This design was run with modified .lib files in place of the original ASAP7 PDK's. Gate delays, capacitances and power were changed (see the excerpt below), so these are not the results of the original ASAP7. The PDK's .lef, .gds and wire RC files are unchanged.

<file path="src/rtl/score_display_scanner.sv">
// Pong score front end: saturates both scores, converts them with a shared double-dabble engine,
// and scans "P1 xx P2 yy" across eight anodes. Optional `SCORE_BLINK_EN adds winner blinking.
module score_display_scanner #(
    parameter int REFRESH_DIV = 100000,
    parameter int MAX_SCORE   = 99
`ifdef SCORE_BLINK_EN
    ,
    parameter int WIN_SCORE   = 7,
    parameter int BLINK_DIV   = 25_000_000
`endif
) (
    input  logic       clk,
    input  logic       rst_n,
    input  logic [6:0] score_l,
    input  logic [6:0] score_r,
    input  logic       score_valid,
    output logic       busy,
    output logic [7:0] anode,
    output logic [3:0] digit
);

    localparam int CNT_W = (REFRESH_DIV > 2) ? $clog2(REFRESH_DIV) : 1;

    typedef enum logic [1:0] {IDLE, CONV_L, CONV_R, COMMIT} state_t;

    state_t      state_q, state_d;
    logic [2:0]  iter;
    logic [14:0] sh;
    logic [14:0] step;
    logic [7:0]  bcd_l;
    logic [6:0]  cap_r;
    logic [6:0]  pend_l, pend_r;
    logic        pend;
    logic        load_in, load_pend, commit;
    logic [3:0]  tens_l, units_l, tens_r, units_r;
    logic [CNT_W-1:0] cnt;
    logic [2:0]  idx;
    logic [3:0]  pos_code;

    function automatic logic [6:0] sat(input logic [6:0] s);
        if (int'(s) > MAX_SCORE) return 7'(MAX_SCORE);
        return s;
    endfunction

    // One double-dabble iteration: BCD nibbles live in [14:7], binary in [6:0].
    function automatic logic [14:0] dd_step(input logic [14:0] v);
        logic [14:0] t;
        t = v;
        if (t[14:11] >= 4'd5) t[14:11] = t[14:11] + 4'd3;
        if (t[10:7]  >= 4'd5) t[10:7]  = t[10:7]  + 4'd3;
        return {t[13:0], 1'b0};
    endfunction

    function automatic logic [3:0] blank_zero(input logic [3:0] t);
        return (t == 4'd0) ? 4'hF : t;
    endfunction

    assign step = dd_step(sh);

    always_comb begin
        state_d   = state_q;
        load_in   = 1'b0;
        load_pend = 1'b0;
        commit    = 1'b0;
        case (state_q)
            IDLE: if (score_valid) begin
                state_d = CONV_L;
                load_in = 1'b1;
            end
            CONV_L: if (iter == 3'd6) state_d = CONV_R;
            CONV_R: if (iter == 3'd6) state_d = COMMIT;
            COMMIT: begin
                // A newer request supersedes this result, so the display is left untouched.
                if (score_valid) begin
                    state_d = CONV_L;
                    load_in = 1'b1;
                end else if (pend) begin
                    state_d   = CONV_L;
                    load_pend = 1'b1;
                end else begin
                    state_d = IDLE;
                    commit  = 1'b1;
                end
            end
            default: state_d = IDLE;
        endcase
    end

`ifdef SCORE_BLINK_EN
    logic [6:0] cap_l, sc_l, sc_r;
    logic [$clog2(BLINK_DIV+1)-1:0] blink_cnt;
    logic       blink;
    logic       hide_l, hide_r;

    always_ff @(posedge clk or negedge rst_n) begin
        if (!rst_n) begin
            blink_cnt <= '0;
            blink     <= 1'b0;
            cap_l     <= '0;
            sc_l      <= '0;
            sc_r      <= '0;
        end else begin
            if (int'(blink_cnt) == BLINK_DIV - 1) begin
                blink_cnt <= '0;
                blink     <= ~blink;
            end else begin
                blink_cnt <= blink_cnt + 1'b1;
            end
            if (load_in)   cap_l <= sat(score_l);
            if (load_pend) cap_l <= pend_l;
            if (commit) begin
                sc_l <= cap_l;
                sc_r <= cap_r;
            end
        end
    end

    assign hide_l = blink && (int'(sc_l) >= WIN_SCORE);
    assign hide_r = blink && (int'(sc_r) >= WIN_SCORE);
`else
    logic hide_l, hide_r;
    assign hide_l = 1'b0;
    assign hide_r = 1'b0;
`endif

    always_ff @(posedge clk or negedge rst_n) begin
        if (!rst_n) begin
            state_q <= IDLE;
            busy    <= 1'b0;
            iter    <= '0;
            sh      <= '0;
            bcd_l   <= '0;
            cap_r   <= '0;
            pend    <= 1'b0;
            pend_l  <= '0;
            pend_r  <= '0;
            tens_l  <= 4'hF;
            units_l <= 4'h0;
            tens_r  <= 4'hF;
            units_r <= 4'h0;
        end else begin
            state_q <= state_d;
            busy    <= (state_d != IDLE);

            if (load_in || load_pend) begin
                pend <= 1'b0;
            end else if (score_valid && state_q != IDLE) begin
                pend   <= 1'b1;
                pend_l <= sat(score_l);
                pend_r <= sat(score_r);
            end

            if (load_in) begin
                sh    <= {8'd0, sat(score_l)};
                cap_r <= sat(score_r);
                iter  <= '0;
            end else if (load_pend) begin
                sh    <= {8'd0, pend_l};
                cap_r <= pend_r;
                iter  <= '0;
            end else if (state_q == CONV_L) begin
                if (iter == 3'd6) begin
                    bcd_l <= step[14:7];
                    sh    <= {8'd0, cap_r};
                    iter  <= '0;
                end else begin
                    sh   <= step;
                    iter <= iter + 3'd1;
                end
            end else if (state_q == CONV_R) begin
                sh   <= step;
                iter <= (iter == 3'd6) ? 3'd0 : iter + 3'd1;
            end

            if (commit) begin
                tens_l  <= blank_zero(bcd_l[7:4]);
                units_l <= bcd_l[3:0];
                tens_r  <= blank_zero(sh[14:11]);
                units_r <= sh[10:7];
            end
        end
    end

    always_comb begin
        pos_code = 4'hF;
        case (idx)
            3'd7: pos_code = 4'hB;
            3'd6: pos_code = 4'h1;
            3'd5: pos_code = hide_l ? 4'hF : tens_l;
            3'd4: pos_code = hide_l ? 4'hF : units_l;
            3'd3: pos_code = 4'hB;
            3'd2: pos_code = 4'h2;
            3'd1: pos_code = hide_r ? 4'hF : tens_r;
            3'd0: pos_code = hide_r ? 4'hF : units_r;
            default: pos_code = 4'hF;
        endcase
    end

    // Anode and code are loaded together from idx so they always describe the same position.
    always_ff @(posedge clk or negedge rst_n) begin
        if (!rst_n) begin
            cnt   <= '0;
            idx   <= '0;
            anode <= 8'hFF;
            digit <= 4'hF;
        end else if (cnt == CNT_W'(REFRESH_DIV - 1)) begin
            cnt   <= '0;
            idx   <= idx + 3'd1;
            anode <= ~(8'd1 << idx);
            digit <= pos_code;
        end else begin
            cnt <= cnt + 1'b1;
        end
    end

endmodule

</file>
<file path="config.mk">
export PLATFORM = asap7
export DESIGN_NAME = score_display_scanner
export DESIGN_NICKNAME = d
export VERILOG_FILES = /design/src/rtl/score_display_scanner.sv
export SDC_FILE = /design/constraint.sdc
export NUM_CORES = 1
export LEC_CHECK = 0
export BC_NLDM_LIB_FILES = /design/modified/asap7sc7p5t_AO_RVT_FF_nldm_211120.lib /design/modified/asap7sc7p5t_INVBUF_RVT_FF_nldm_220122.lib /design/modified/asap7sc7p5t_OA_RVT_FF_nldm_211120.lib /design/modified/asap7sc7p5t_SIMPLE_RVT_FF_nldm_211120.lib /design/modified/asap7sc7p5t_SEQ_RVT_FF_nldm_220123.lib
export BUFFER_PORTS_ARGS = -buffer_cell BUFx2_ASAP7_75t_R
export CAP_MARGIN = 20
export CORE_ASPECT_RATIO = 1.2
export CORE_MARGIN = 0.5
export CORE_UTILIZATION = 25
export CORNER = BC
export CTS_BUF_LIST = BUFx4_ASAP7_75t_R BUFx8_ASAP7_75t_R
export DETAILED_ROUTE_END_ITERATION = 7
export GPL_TIMING_DRIVEN = 0
export PLACE_DENSITY = 0.4
export SETUP_SLACK_MARGIN = 20.0
export SLEW_MARGIN = 10
export SYNTH_ARGS = -nofsm -noshare
export SYNTH_HDL_FRONTEND = slang
export SYNTH_SLANG_ARGS = --single-unit
</file>
<file path="constraint.sdc">
# times in ps, capacitances in fF
create_clock -name clk -period 231 [get_ports clk]
set_input_delay 23.1 -clock clk [delete_from_list [all_inputs] [get_ports clk]]
set_output_delay 23.1 -clock clk [all_outputs]
set_load 5 [all_outputs]
</file>
<file path="asap7_excerpts/config.mk">
# Excerpt of asap7/config.mk
# A value set with ?= is a default, which the design's own settings replace.
export DONT_USE_CELLS          = *x1p*_ASAP7* *xp*_ASAP7*
export DONT_USE_CELLS          += SDF* ICG*
export IO_PLACER_H             ?= M4
export IO_PLACER_V             ?= M5
export MIN_ROUTING_LAYER       ?= M2
export MIN_CLK_ROUTING_LAYER   ?= M4
export MAX_ROUTING_LAYER       ?= M7
</file>
<file path="asap7_excerpts/tech.lef">
# Excerpt of asap7/lef/asap7_tech_1x_201209.lef
LAYER M1
  TYPE ROUTING ;
  DIRECTION VERTICAL ;
  PITCH 0.036 ;
  WIDTH 0.018 ;
END M1
LAYER M2
  TYPE ROUTING ;
  DIRECTION HORIZONTAL ;
  WIDTH 0.018 ;
  PITCH 0.045 0.036 ;
END M2
LAYER M3
  TYPE ROUTING ;
  DIRECTION VERTICAL ;
  PITCH 0.036 ;
  WIDTH 0.018 ;
END M3
LAYER M4
  TYPE ROUTING ;
  DIRECTION HORIZONTAL ;
  PITCH 0.048 ;
  WIDTH 0.024 ;
END M4
LAYER M5
  TYPE ROUTING ;
  DIRECTION VERTICAL ;
  PITCH 0.048 ;
  WIDTH 0.024 ;
END M5
LAYER M6
  TYPE ROUTING ;
  DIRECTION HORIZONTAL ;
  PITCH 0.064 ;
  WIDTH 0.032 ;
END M6
LAYER M7
  TYPE ROUTING ;
  DIRECTION VERTICAL ;
  PITCH 0.064 ;
  WIDTH 0.032 ;
  TYPE ROUTING ;
  DIRECTION VERTICAL ;
END M7
# Excerpt of asap7/lef/asap7sc7p5t_28_R_1x_220121a.lef
SITE asap7sc7p5t
  CLASS CORE ;
  SIZE 0.054 BY 0.270 ;
END asap7sc7p5t
</file>
<file path="asap7_excerpts/setRC.tcl">
# Excerpt of asap7/setRC.tcl
# Resistance in kohm and capacitance in fF, per um of wire. Final timing uses extracted values instead.
set_layer_rc -layer M2 -resistance 4.62311E-02 -capacitance 1.84542E-01
set_layer_rc -layer M3 -resistance 3.63251E-02 -capacitance 1.53955E-01
set_layer_rc -layer M4 -resistance 2.03083E-02 -capacitance 1.89434E-01
set_layer_rc -layer M5 -resistance 1.93005E-02 -capacitance 1.71593E-01
set_layer_rc -layer M6 -resistance 1.18619E-02 -capacitance 1.76146E-01
set_layer_rc -layer M7 -resistance 1.25311E-02 -capacitance 1.47030E-01
set_wire_rc -signal -resistance 3.23151E-02 -capacitance 1.73323E-01
set_wire_rc -clock -resistance 5.13971E-02 -capacitance 1.44549E-01
</file>
<file path="asap7_excerpts/modified/cells.lib">
/* modified .lib: these are not the original PDK's values */
/* Excerpt of the modified library that the flow read. Cells: for some kinds of gate, the type with
   the most total area after synthesis. It also covers part of the worst setup path after synthesis.
   Delay tables are given for some arcs of that path, cut to the rows and columns near its slews and
   loads. Of an arc's conditions, only those that set its delay on the path are kept. The other
   tables are samples, cut to their first index points. Units and nominal conditions, the same in
   each file, are given once. Other cells, attributes and tables are omitted. */
/* /design/modified/asap7sc7p5t_AO_RVT_FF_nldm_211120.lib (modified) */
library (asap7sc7p5t_AO_RVT_FF_nldm_211120) {
  delay_model : table_lookup;
  capacitive_load_unit (1,ff);
  leakage_power_unit : "1pW";
  time_unit : "1ps";
  voltage_unit : "1V";
  input_threshold_pct_fall : 50;
  input_threshold_pct_rise : 50;
  nom_voltage : 0.77;
  output_threshold_pct_fall : 50;
  output_threshold_pct_rise : 50;
  slew_lower_threshold_pct_fall : 10;
  slew_lower_threshold_pct_rise : 10;
  slew_upper_threshold_pct_fall : 90;
  slew_upper_threshold_pct_rise : 90;
  lu_table_template (delay_template_7x7_x1) {
    variable_1 : input_net_transition;
    variable_2 : total_output_net_capacitance;
  }
  cell (AOI21x1_ASAP7_75t_R) {
    area : 0.11664;
    leakage_power () {
      value : 65.442;
    }
    pin (Y) {
      direction : output;
      function : "(!A1 * !B) + (!A2 * !B)";
      max_capacitance : 23.04;
      timing () {
        related_pin : "A1";
        timing_sense : negative_unate;
        timing_type : combinational;
        cell_rise (delay_template_7x7_x1) {
          index_1 ("5, 10, 20");
          index_2 ("0.36, 0.72, 1.44");
          values ( \
            "5.90846, 6.93433, 8.88896", \
            "6.83927, 7.97972, 9.96821", \
            "8.11276, 9.42594, 11.7704" \
          );
        }
      }
    }
    pin (A1) {
      direction : input;
      capacitance : 1.12821;
      rise_capacitance : 1.11318;
      fall_capacitance : 1.12821;
    }
    pin (A2) {
      direction : input;
      capacitance : 0.991691;
      rise_capacitance : 0.990844;
      fall_capacitance : 0.991691;
    }
    pin (B) {
      direction : input;
      capacitance : 1.12987;
      rise_capacitance : 1.12987;
      fall_capacitance : 1.12761;
    }
  }
}
/* /design/modified/asap7sc7p5t_INVBUF_RVT_FF_nldm_220122.lib (modified) */
library (asap7sc7p5t_INVBUF_RVT_FF_nldm_211120) {
  lu_table_template (delay_template_7x7_x1) {
    variable_1 : input_net_transition;
    variable_2 : total_output_net_capacitance;
  }
  cell (BUFx2_ASAP7_75t_R) {
    area : 0.0729;
    leakage_power () {
      value : 77.411;
    }
    pin (Y) {
      direction : output;
      function : "A";
      max_capacitance : 92.16;
    }
    pin (A) {
      direction : input;
      capacitance : 0.519338;
      rise_capacitance : 0.519338;
      fall_capacitance : 0.519035;
    }
  }
  cell (BUFx4f_ASAP7_75t_R) {
    area : 0.11664;
    pin (Y) {
      direction : output;
      function : "A";
      max_capacitance : 184.32;
      timing () {
        related_pin : "A";
        timing_sense : positive_unate;
        timing_type : combinational;
        cell_fall (delay_template_7x7_x1) {
          index_1 ("10, 20");
          index_2 ("5.76, 11.52, 23.04");
          values ( \
            "14.6941, 18.0096, 24.1468", \
            "17.3487, 20.6774, 26.7787" \
          );
        }
      }
    }
    pin (A) {
      direction : input;
      capacitance : 0.980955;
      rise_capacitance : 0.980955;
      fall_capacitance : 0.980451;
    }
  }
  cell (INVx1_ASAP7_75t_R) {
    area : 0.04374;
    leakage_power () {
      value : 24.7883;
    }
    pin (Y) {
      direction : output;
      function : "!A";
      max_capacitance : 46.08;
      timing () {
        related_pin : "A";
        timing_sense : negative_unate;
        timing_type : combinational;
        cell_rise (delay_template_7x7_x1) {
          index_1 ("5, 10, 20");
          index_2 ("0.72, 1.44");
          values ( \
            "4.32437, 5.96865", \
            "5.55498, 7.36882", \
            "7.29653, 9.70586" \
          );
        }
      }
    }
    pin (A) {
      direction : input;
      capacitance : 0.519624;
      rise_capacitance : 0.519595;
      fall_capacitance : 0.519624;
    }
  }
}
/* /design/modified/asap7sc7p5t_OA_RVT_FF_nldm_211120.lib (modified) */
library (asap7sc7p5t_OA_RVT_FF_nldm_211120) {
  lu_table_template (delay_template_7x7_x1) {
    variable_1 : input_net_transition;
    variable_2 : total_output_net_capacitance;
  }
  cell (OA21x2_ASAP7_75t_R) {
    area : 0.10206;
    leakage_power () {
      value : 113.657;
    }
    pin (Y) {
      direction : output;
      function : "(A1 * B) + (A2 * B)";
      max_capacitance : 92.16;
      timing () {
        related_pin : "B";
        timing_sense : positive_unate;
        timing_type : combinational;
        when : "(A1 * !A2)";
        cell_rise (delay_template_7x7_x1) {
          index_1 ("5, 10");
          index_2 ("1.44, 2.88, 5.76");
          values ( \
            "11.03, 12.7646, 15.7421", \
            "11.6543, 13.3878, 16.3656" \
          );
        }
      }
    }
    pin (A1) {
      direction : input;
      capacitance : 0.587439;
      rise_capacitance : 0.579614;
      fall_capacitance : 0.587439;
    }
    pin (A2) {
      direction : input;
      capacitance : 0.616065;
      rise_capacitance : 0.616065;
      fall_capacitance : 0.616;
    }
    pin (B) {
      direction : input;
      capacitance : 0.604505;
      rise_capacitance : 0.604505;
      fall_capacitance : 0.597789;
    }
  }
}
/* /design/modified/asap7sc7p5t_SIMPLE_RVT_FF_nldm_211120.lib (modified) */
library (asap7sc7p5t_SIMPLE_RVT_FF_nldm_250407) {
  lu_table_template (delay_template_7x7) {
    variable_1 : input_net_transition;
    variable_2 : total_output_net_capacitance;
  }
  power_lut_template (power_template_7x7) {
    variable_1 : input_transition_time;
    variable_2 : total_output_net_capacitance;
  }
  cell (AND2x2_ASAP7_75t_R) {
    area : 0.08748;
    cell_leakage_power : 50.2642;
    leakage_power () {
      value : 50.2642;
    }
    pin (Y) {
      direction : output;
      function : "(A * B)";
      max_capacitance : 92.16;
      timing () {
        related_pin : "A";
        timing_sense : positive_unate;
        timing_type : combinational;
        cell_rise (delay_template_7x7) {
          index_1 ("5, 10");
          index_2 ("1.44, 2.88");
          values ( \
            "15.5394, 18.2002", \
            "16.5766, 19.2349" \
          );
        }
      }
      internal_power () {
        related_pin : "B";
        rise_power (power_template_7x7) {
          index_1 ("5, 10, 20");
          index_2 ("1.44, 2.88, 5.76");
          values ( \
            "1.03368, 1.0682, 1.10142", \
            "1.01805, 1.04822, 1.08481", \
            "0.998378, 1.01704, 1.05623" \
          );
        }
      }
    }
    pin (A) {
      direction : input;
      capacitance : 0.441111;
      rise_capacitance : 0.441111;
      fall_capacitance : 0.432304;
    }
    pin (B) {
      direction : input;
      capacitance : 0.450069;
      rise_capacitance : 0.449388;
      fall_capacitance : 0.450069;
    }
  }
  cell (NAND2x1_ASAP7_75t_R) {
    area : 0.08748;
    cell_leakage_power : 58.4182;
    leakage_power () {
      value : 58.4182;
    }
    pin (Y) {
      direction : output;
      function : "(!A) + (!B)";
      max_capacitance : 46.08;
      timing () {
        related_pin : "B";
        timing_sense : negative_unate;
        timing_type : combinational;
        cell_rise (delay_template_7x7) {
          index_1 ("5, 10, 20");
          index_2 ("0.72, 1.44");
          values ( \
            "4.17384, 5.5691", \
            "5.22859, 6.64398", \
            "6.73095, 8.6028" \
          );
        }
      }
      internal_power () {
        related_pin : "B";
        rise_power (power_template_7x7) {
          index_1 ("5, 10");
          index_2 ("0.72, 1.44");
          values ( \
            "0.31597, 0.345458", \
            "0.288184, 0.313767" \
          );
        }
      }
    }
    pin (A) {
      direction : input;
      capacitance : 1.03582;
      rise_capacitance : 1.03582;
      fall_capacitance : 1.0035;
    }
    pin (B) {
      direction : input;
      capacitance : 1.03733;
      rise_capacitance : 1.03578;
      fall_capacitance : 1.03733;
    }
  }
  cell (NOR2x1_ASAP7_75t_R) {
    area : 0.08748;
    cell_leakage_power : 49.084;
    leakage_power () {
      value : 49.084;
    }
    pin (Y) {
      direction : output;
      function : "(!A * !B)";
      max_capacitance : 46.08;
      timing () {
        related_pin : "A";
        timing_sense : negative_unate;
        timing_type : combinational;
        cell_rise (delay_template_7x7) {
          index_1 ("5, 10");
          index_2 ("0.72, 1.44, 2.88");
          values ( \
            "5.4229, 6.93272, 9.88574", \
            "6.39697, 7.95498, 10.9228" \
          );
        }
      }
    }
    pin (A) {
      direction : input;
      capacitance : 1.02407;
      rise_capacitance : 0.989585;
      fall_capacitance : 1.02407;
    }
    pin (B) {
      direction : input;
      capacitance : 1.03794;
      rise_capacitance : 1.03794;
      fall_capacitance : 1.0361;
    }
  }
  cell (OR3x1_ASAP7_75t_R) {
    area : 0.08748;
    cell_leakage_power : 69.8944;
    leakage_power () {
      value : 69.8944;
    }
    pin (Y) {
      direction : output;
      function : "(A) + (B) + (C)";
      max_capacitance : 46.08;
    }
    pin (A) {
      direction : input;
      capacitance : 0.699454;
      rise_capacitance : 0.699454;
      fall_capacitance : 0.69814;
    }
    pin (B) {
      direction : input;
      capacitance : 0.65611;
      rise_capacitance : 0.643562;
      fall_capacitance : 0.65611;
    }
    pin (C) {
      direction : input;
      capacitance : 0.691507;
      rise_capacitance : 0.677484;
      fall_capacitance : 0.691507;
    }
  }
  cell (OR5x1_ASAP7_75t_R) {
    area : 0.11664;
    pin (Y) {
      direction : output;
      function : "(A) + (B) + (C) + (D) + (E)";
      max_capacitance : 46.08;
      timing () {
        related_pin : "E";
        timing_sense : positive_unate;
        timing_type : combinational;
        cell_fall (delay_template_7x7) {
          index_1 ("10, 20, 40, 80");
          index_2 ("2.88, 5.76");
          values ( \
            "28.8783, 34.9094", \
            "29.9075, 35.9296", \
            "31.61, 37.6545", \
            "33.9278, 40.0584" \
          );
        }
      }
    }
    pin (A) {
      direction : input;
      capacitance : 0.607054;
      rise_capacitance : 0.607054;
      fall_capacitance : 0.605017;
    }
    pin (B) {
      direction : input;
      capacitance : 0.559051;
      rise_capacitance : 0.54686;
      fall_capacitance : 0.559051;
    }
    pin (C) {
      direction : input;
      capacitance : 0.556907;
      rise_capacitance : 0.544124;
      fall_capacitance : 0.556907;
    }
    pin (D) {
      direction : input;
      capacitance : 0.557342;
      rise_capacitance : 0.543565;
      fall_capacitance : 0.557342;
    }
    pin (E) {
      direction : input;
      capacitance : 0.600964;
      rise_capacitance : 0.586311;
      fall_capacitance : 0.600964;
    }
  }
  cell (TIEHIx1_ASAP7_75t_R) {
    area : 0.04374;
    cell_leakage_power : 0.821604;
    leakage_power () {
      value : 0.821604;
    }
    pin (H) {
      direction : output;
      function : "1";
    }
  }
  cell (XNOR2x2_ASAP7_75t_R) {
    area : 0.16038;
    cell_leakage_power : 91.0754;
    leakage_power () {
      value : 91.0754;
    }
    pin (Y) {
      direction : output;
      function : "(A * B) + (!A * !B)";
      max_capacitance : 92.16;
      timing () {
        related_pin : "A";
        timing_sense : non_unate;
        timing_type : combinational;
        cell_rise (delay_template_7x7) {
          index_1 ("5, 10, 20");
          index_2 ("1.44, 2.88");
          values ( \
            "16.3809, 18.1721", \
            "17.2937, 19.0892", \
            "18.8912, 20.6844" \
          );
        }
      }
    }
    pin (A) {
      direction : input;
      capacitance : 0.844147;
      rise_capacitance : 0.839147;
      fall_capacitance : 0.844147;
    }
    pin (B) {
      direction : input;
      capacitance : 0.791185;
      rise_capacitance : 0.791185;
      fall_capacitance : 0.716209;
    }
  }
}
/* /design/modified/asap7sc7p5t_SEQ_RVT_FF_nldm_220123.lib (modified) */
library (asap7sc7p5t_SEQ_RVT_FF_nldm_220123) {
  lu_table_template (delay_template_7x7) {
    variable_1 : input_net_transition;
    variable_2 : total_output_net_capacitance;
  }
  power_lut_template (passive_power_template_7x1) {
    variable_1 : input_transition_time;
  }
  cell (DFFASRHQNx1_ASAP7_75t_R) {
    area : 0.37908;
    leakage_power () {
      value : 224.992;
    }
    pin (QN) {
      direction : output;
      function : "IQN";
      max_capacitance : 46.08;
      timing () {
        related_pin : "CLK";
        timing_sense : non_unate;
        timing_type : rising_edge;
        cell_fall (delay_template_7x7) {
          index_1 ("5, 10, 20");
          index_2 ("2.88, 5.76");
          values ( \
            "34.5999, 41.7285", \
            "35.7379, 42.8644", \
            "37.8133, 44.9402" \
          );
        }
      }
    }
    pin (CLK) {
      direction : input;
      capacitance : 0.392459;
      rise_capacitance : 0.392459;
      fall_capacitance : 0.392307;
      internal_power () {
        when : "(!D * !RESETN * !SETN * !QN)";
        rise_power (passive_power_template_7x1) {
          index_1 ("5, 10");
          values ( \
            "0.5352, 0.527456" \
          );
        }
      }
    }
    pin (D) {
      direction : input;
      capacitance : 0.486275;
      rise_capacitance : 0.486275;
      fall_capacitance : 0.483999;
    }
    pin (RESETN) {
      direction : input;
      capacitance : 0.626269;
      rise_capacitance : 0.626269;
      fall_capacitance : 0.624236;
    }
    pin (SETN) {
      direction : input;
      capacitance : 0.908279;
      rise_capacitance : 0.906446;
      fall_capacitance : 0.908279;
    }
    ff (IQN,IQNN) {
      clear : "!SETN";
      clocked_on : "CLK";
      next_state : "!D";
      preset : "!RESETN";
    }
  }
}
</file>
The following results are with the modified .lib, not the original.
* Word-level counts from Yosys, hierarchy flattened
Index checks and enable logic that the tools add are counted. W data, S select, Z words.
Operators by class: muxes and demuxes 48, add/sub/neg operators 5, magnitude comparators 4, bitwise logic cells 4, shift-type cells 1, eq/ne operators 12, reductions and logical operators 15
Operators by type and width (count):
- $mux W15 | 5
- $mux W7 | 8
- $pmux W4 S7 | 1
- $mux W1 | 20
- $mux W3 | 6
- $add A17 B1 Y17 const B | 1
- $eq A17 B17 Y1 const B | 1
- $mux W17 | 1
- $eq A3 B3 Y1 const B | 5
- $gt A7 B7 Y1 const B | 2
- $mux W4 | 3
- $ge A4 B3 Y1 const B | 2
- $logic_not A4 Y1 | 2
- $not A8 Y8 | 1
- $pmux W2 S4 | 1
- $reduce_bool A2 Y1 | 4
- $shl A1 B3 Y8 const A | 1
- $add A3 B1 Y3 const B | 2
- $eq A3 B2 Y1 const B | 2
- $mux W2 | 3
- $add A4 B2 Y4 const B | 1
- $eq A2 B2 Y1 const B | 2
- $reduce_and A4 Y1 | 1
- $reduce_bool A4 Y1 | 1
- other kinds (10) | 13
Storage, ports and cells: logic and storage cells 106, output and inout port bits 13, bits of input ports 17, flip-flop bits (word level) 99

* Longest topological paths before layout
depth after elaboration 6, mapped depth 7, depth with buffers taken out 6

* Worst setup path before layout
Ideal clock, no wire load.
kind reg2reg, from register cnt[0], to register anode[0], setup slack 74.9 ps, cell stages (with the launch flop) 7, arrival 145.5 ps, clock period less this slack 156.1 ps, setup time 10.7 ps, cell sequence DFFASRHQNx1 > OR5x1 > OR4x1 > BUFx4f > BUFx4f > NAND2x1 > OA21x2
Between the ends: cells in the longest elaborated chain, start to end 1
RTL lines:
- start: declaration | RTL line 36 | logic [CNT_W-1:0] cnt;
- start signal: assignment | RTL line 212 | cnt <= cnt + 1'b1;
- $eq A17 B17 Y1 | RTL line 206 | end else if (cnt == CNT_W'(REFRESH_DIV - 1)) begin
- end signal: assignment | RTL line 209 | anode <= ~(8'd1 << idx);
- end: declaration | RTL line 18 | output logic [7:0] anode,
Every way passes these cells. A chain may end at the register's enable or synchronous reset.

* Final worst setup path
from register cnt[0], to register digit[1]
Between the ends: cells in the longest elaborated chain, start to end 1
RTL lines:
- $eq A17 B17 Y1 | RTL line 206
- end signal: assignment | RTL line 210 | digit <= pos_code;
- end: declaration | RTL line 19 | output logic [3:0] digit
Every way passes these cells.

* The excerpt's cells in the synthesized netlist
Instances and area:
- DFFASRHQNx1 | count 99, total area 37.529 µm²
- NAND2x1 | count 47, total area 4.112 µm²
- AND2x2 | count 41, total area 3.587 µm²
- INVx1 | count 66, total area 2.887 µm²
- AOI21x1 | count 21, total area 2.449 µm²
- OA21x2 | count 22, total area 2.245 µm²
- OR3x1 | count 20, total area 1.750 µm²
- NOR2x1 | count 15, total area 1.312 µm²
- XNOR2x2 | count 8, total area 1.283 µm²
- BUFx2 | count 16, total area 1.166 µm²
- BUFx4f | count 4, total area 0.467 µm²
- OR5x1 | count 2, total area 0.233 µm²
- TIEHIx1 | count 1, total area 0.044 µm²
- other types (22) | count 135, total area 15.440 µm²
- all cells | count 497, total area 74.504 µm²

* Cell delays on the worst setup path before layout
Ideal clock, no wire load.
Launch: kind reg2reg, launch clock arrival 0.0 ps
Arcs:
- DFFASRHQNx1 | arc CLK to QN, edges rise to fall, input transition 0.0 ps, fanout 5, output load 3.64 fF, arc delay 35.3 ps, arrival at the output 35.3 ps
- OR5x1 | arc E to Y, edges fall to fall, input transition 22.5 ps, fanout 6, output load 4.46 fF, arc delay 33.4 ps, arrival at the output 68.8 ps
- OR4x1 | arc A to Y, edges fall to fall, input transition 21.4 ps, fanout 6, output load 3.95 fF, arc delay 25.8 ps, arrival at the output 94.6 ps
- BUFx4f | arc A to Y, edges fall to fall, input transition 18.3 ps, fanout 10, output load 8.85 fF, arc delay 18.7 ps, arrival at the output 113.2 ps
- BUFx4f | arc A to Y, edges fall to fall, input transition 12.8 ps, fanout 10, output load 8.12 fF, arc delay 16.8 ps, arrival at the output 130.0 ps
- NAND2x1 | arc B to Y, edges fall to rise, input transition 11.9 ps, fanout 1, output load 0.60 fF, arc delay 5.3 ps, arrival at the output 135.3 ps
- OA21x2 | arc B to Y, edges rise to rise, input transition 7.2 ps, fanout 1, output load 0.49 fF, arc delay 10.2 ps, arrival at the output 145.5 ps
At the end point: arrival 145.5 ps, required time 220.3 ps, setup slack 74.9 ps

The following results are with the modified .lib, not the original.
==> impl_metrics.ini <==
[timing]
rsz0062_at_grt = false
tightest_slew_ps = 101
tns_ps = 0
clock-skew-final_ps = 3.30
hold_violations = 0
relSlewSlack_pct = 68.6
period_needed_ps = 173
report.final.setup_viol = 0
hold_ws_ps = 1.86
report.final.slew_viol_count = 0
fmax_ghz = 5.77
setup_ws_ps = 57.7
finalCritPeriodShare_pct = 75.0

[cts]
cts_buffers = 9
h-tree-depth = 3
clock-sinks = 99
cts_tree = built
clock_path_buffers = 2
cts.clk_slew.worst_paths_ps = 18
insertion_delay_ps = 43
cts.root.buffer_cell = BUFx4

[floorplanning]
start_util_pct = 25.4
die_area_sq_um = 334
die_x_um = 16.8
core-area_sq_um = 293
die_height_um = 19.9
ios = 30
placementRows = 69

[logic_synthesis]
yosysWarnings = 1
ys.flop_type = DFFASRHQNx1
syn_area_sq_um = 74.5
synthDistinctLibCells = 35
async_reset_ff_share_pct = 100
synth_seq_cells = 99
synth-seq-area-share_pct = 50.4
syn_area_per_cell_sq_um = 0.150
synth_cells = 497

[job]
cap_viol_max_count = 0

[worst_setup_path]
r2r_slack_ps = 58
worstPathRequired_ps = 262
arrival_ps = 205
r2r-end = digit[1]$_DFFE_PN1P_
max_stage_delay_ps = 40
critPathLaunch = cnt[0]$_DFF_PN0_
critical-path-top-delay-family = simple AND/OR/NAND/NOR gates
start_kind = flip-flop
critical_path.slowest_cell = DFFASRHQNx1
cp-end-kind = flip-flop
crit_top_cell = BUFx4f
r2r_cells = 6
r2r-start = cnt[0]$_DFF_PN0_
crit_fanout = 10
critPathKind = reg2reg
crit_buf_inv = 2
crit_chain = OR5x1 > OR4x1 > BUFx4f > BUFx4f > NAND2x1 > OA21x2

[layout]
layout.nets = 663
nFillCells = 1415
area_growth_pct = 17.8
stdcell_count = 789
antenna_cells = 0
drive_gt1_share_pct = 28.7

[detailed_routing]
vias_per_cell = 6.01
route.detailed.drc = 0
vias = 4741
antenna_left = 0
first_iter_violations = 78
dr.pass1.iters = 3
wirelength_mm = 1.44
post_drt_wl_per_cell_um = 1.82

[place]
gp_congestion = 0.506
portBuffers = 28
placed_cells = 763
dp_hpwl_mm = 1.06
place_ws_ps = 59.5

[hold_path]
hold_class = in2async

[power]
leakage_nw = 38.6
vdd_drop_max_mv = 5.55
cellPowerDensity_nw_per_um2 = 35600
power_mw = 3.13

[global_route]
grt.total_usage_pct = 5.50
grt_pass1_vias = 4513
grt_max_degree = 39
grt_pass1_wl_mm = 2.32
overflow = 0

[outcome]
run_status = finished, final reports clean
## routing by layer
layer | wire, um | GRT usage, %
M2 | 601 | 12.4
M3 | 762 | 11.7
M4 | 52 | 1.27
M5 | 19 | 1.31
M6 | 0 | 0
M7 | 0 | 0
## power breakdown
group	switching, mW	internal (mW)	total [mW]
Combinational	0.425	0.777	1.20
Clock	0.195	0.227	0.422
Sequential	0.162	1.34	1.50
## worst max-delay path by stage
stage	to	slack, ps	cells past startpoint
after floorplan	anode[0]$_DFFE_PN1P_	75	6
after global placement	digit[0]$_DFFE_PN1P_	61	6
after detailed placement	digit[1]$_DFFE_PN1P_	59	6
after CTS	digit[1]$_DFFE_PN1P_	57	6
after global routing	digit[1]$_DFFE_PN1P_	51	6
final	digit[1]$_DFFE_PN1P_	58	6
## metrics by stage
stage	utilization, %	instance area (sq um)
finish	30.0	87.8
global route	30.0	87.8
CTS	30.0	87.7
detailed placement	29.2	85.5
global placement	29.0	84.9
floorplan	-	78.8
## layout make-up
type / instances / area, sq um / area share [%]
Sequential cell: 99 / 37.5 / 42.7
Multi-Input combinational cell: 308 / 32.0 / 36.5
Tie cell: 99 / 4.33 / 4.93
Tap cell: 138 / 4.02 / 4.58
Timing Repair Buffer: 40 / 3.41 / 3.89
Inverter: 67 / 2.97 / 3.39
Buffer: 22 / 1.92 / 2.19
Clock buffer: 10 / 1.09 / 1.25
Clock inverter: 6 / 0.481 / 0.548
## registers in the layout, summed over array words and instances, names as in the netlist
register,count
tens_r,4
state_q,2
pend,1
pend_r,7
bcd_l,8
sh,15
cnt,17
units_r,4
iter,3
tens_l,4
busy,1
cap_r,7
anode,8
units_l,4
digit,4
pend_l,7
idx,3
## kinds of logic (layout without fill, tap and decap cells)
logic type | Yosys count | count (layout) | share of synthesized area [%]
compound gates | 122 | 122 | 18.7
xor+xnor | 13 | 13 | 2.80
buf+inv | 89 | 145 | 6.58
flops | 99 | 99 | 50.4
other cells | 1 | 99 | 0.0587
simple gates | 173 | 173 | 21.5
## cell usage after synthesis (6+ instances only)
cell type,instances,area share [%]
DFFASRHQNx1,99,50
INVx1,66,3.9
NAND2x1,47,5.5
AND2x2,41,4.8
AO21x1,27,3.2
OA21x2,22,3.0
AOI21x1,21,3.3
OR3x1,20,2.3
AND3x1,17,2.0
BUFx2,16,1.6
OA211x2,16,2.5
NOR2x1,15,1.8
OR4x1,15,2.1
OAI22x1,10,2.0
OAI21x1,8,1.3
XNOR2x2,8,1.7
AO221x1,6,1.2
AOI22x1,6,1.2
## placed cells by master (no fill, tap or decap), drive strengths merged, types with 16 or more instances in the layout
master	count
OR3	20
AND3	17
AOI21	21
OA21	22
DFFASRHQN	99
OA211	16
NAND2	47
NOR2	16
AO21	28
TIEHI	99
INV	73
AND2	46
BUF	72
## timing repair
action                    CTS  global route
setup buffers               0             0
hold endpoints to repair   11             1
hold buffers                9             1
gates resized for setup     0             0
(Power assumes the default switching activity.)
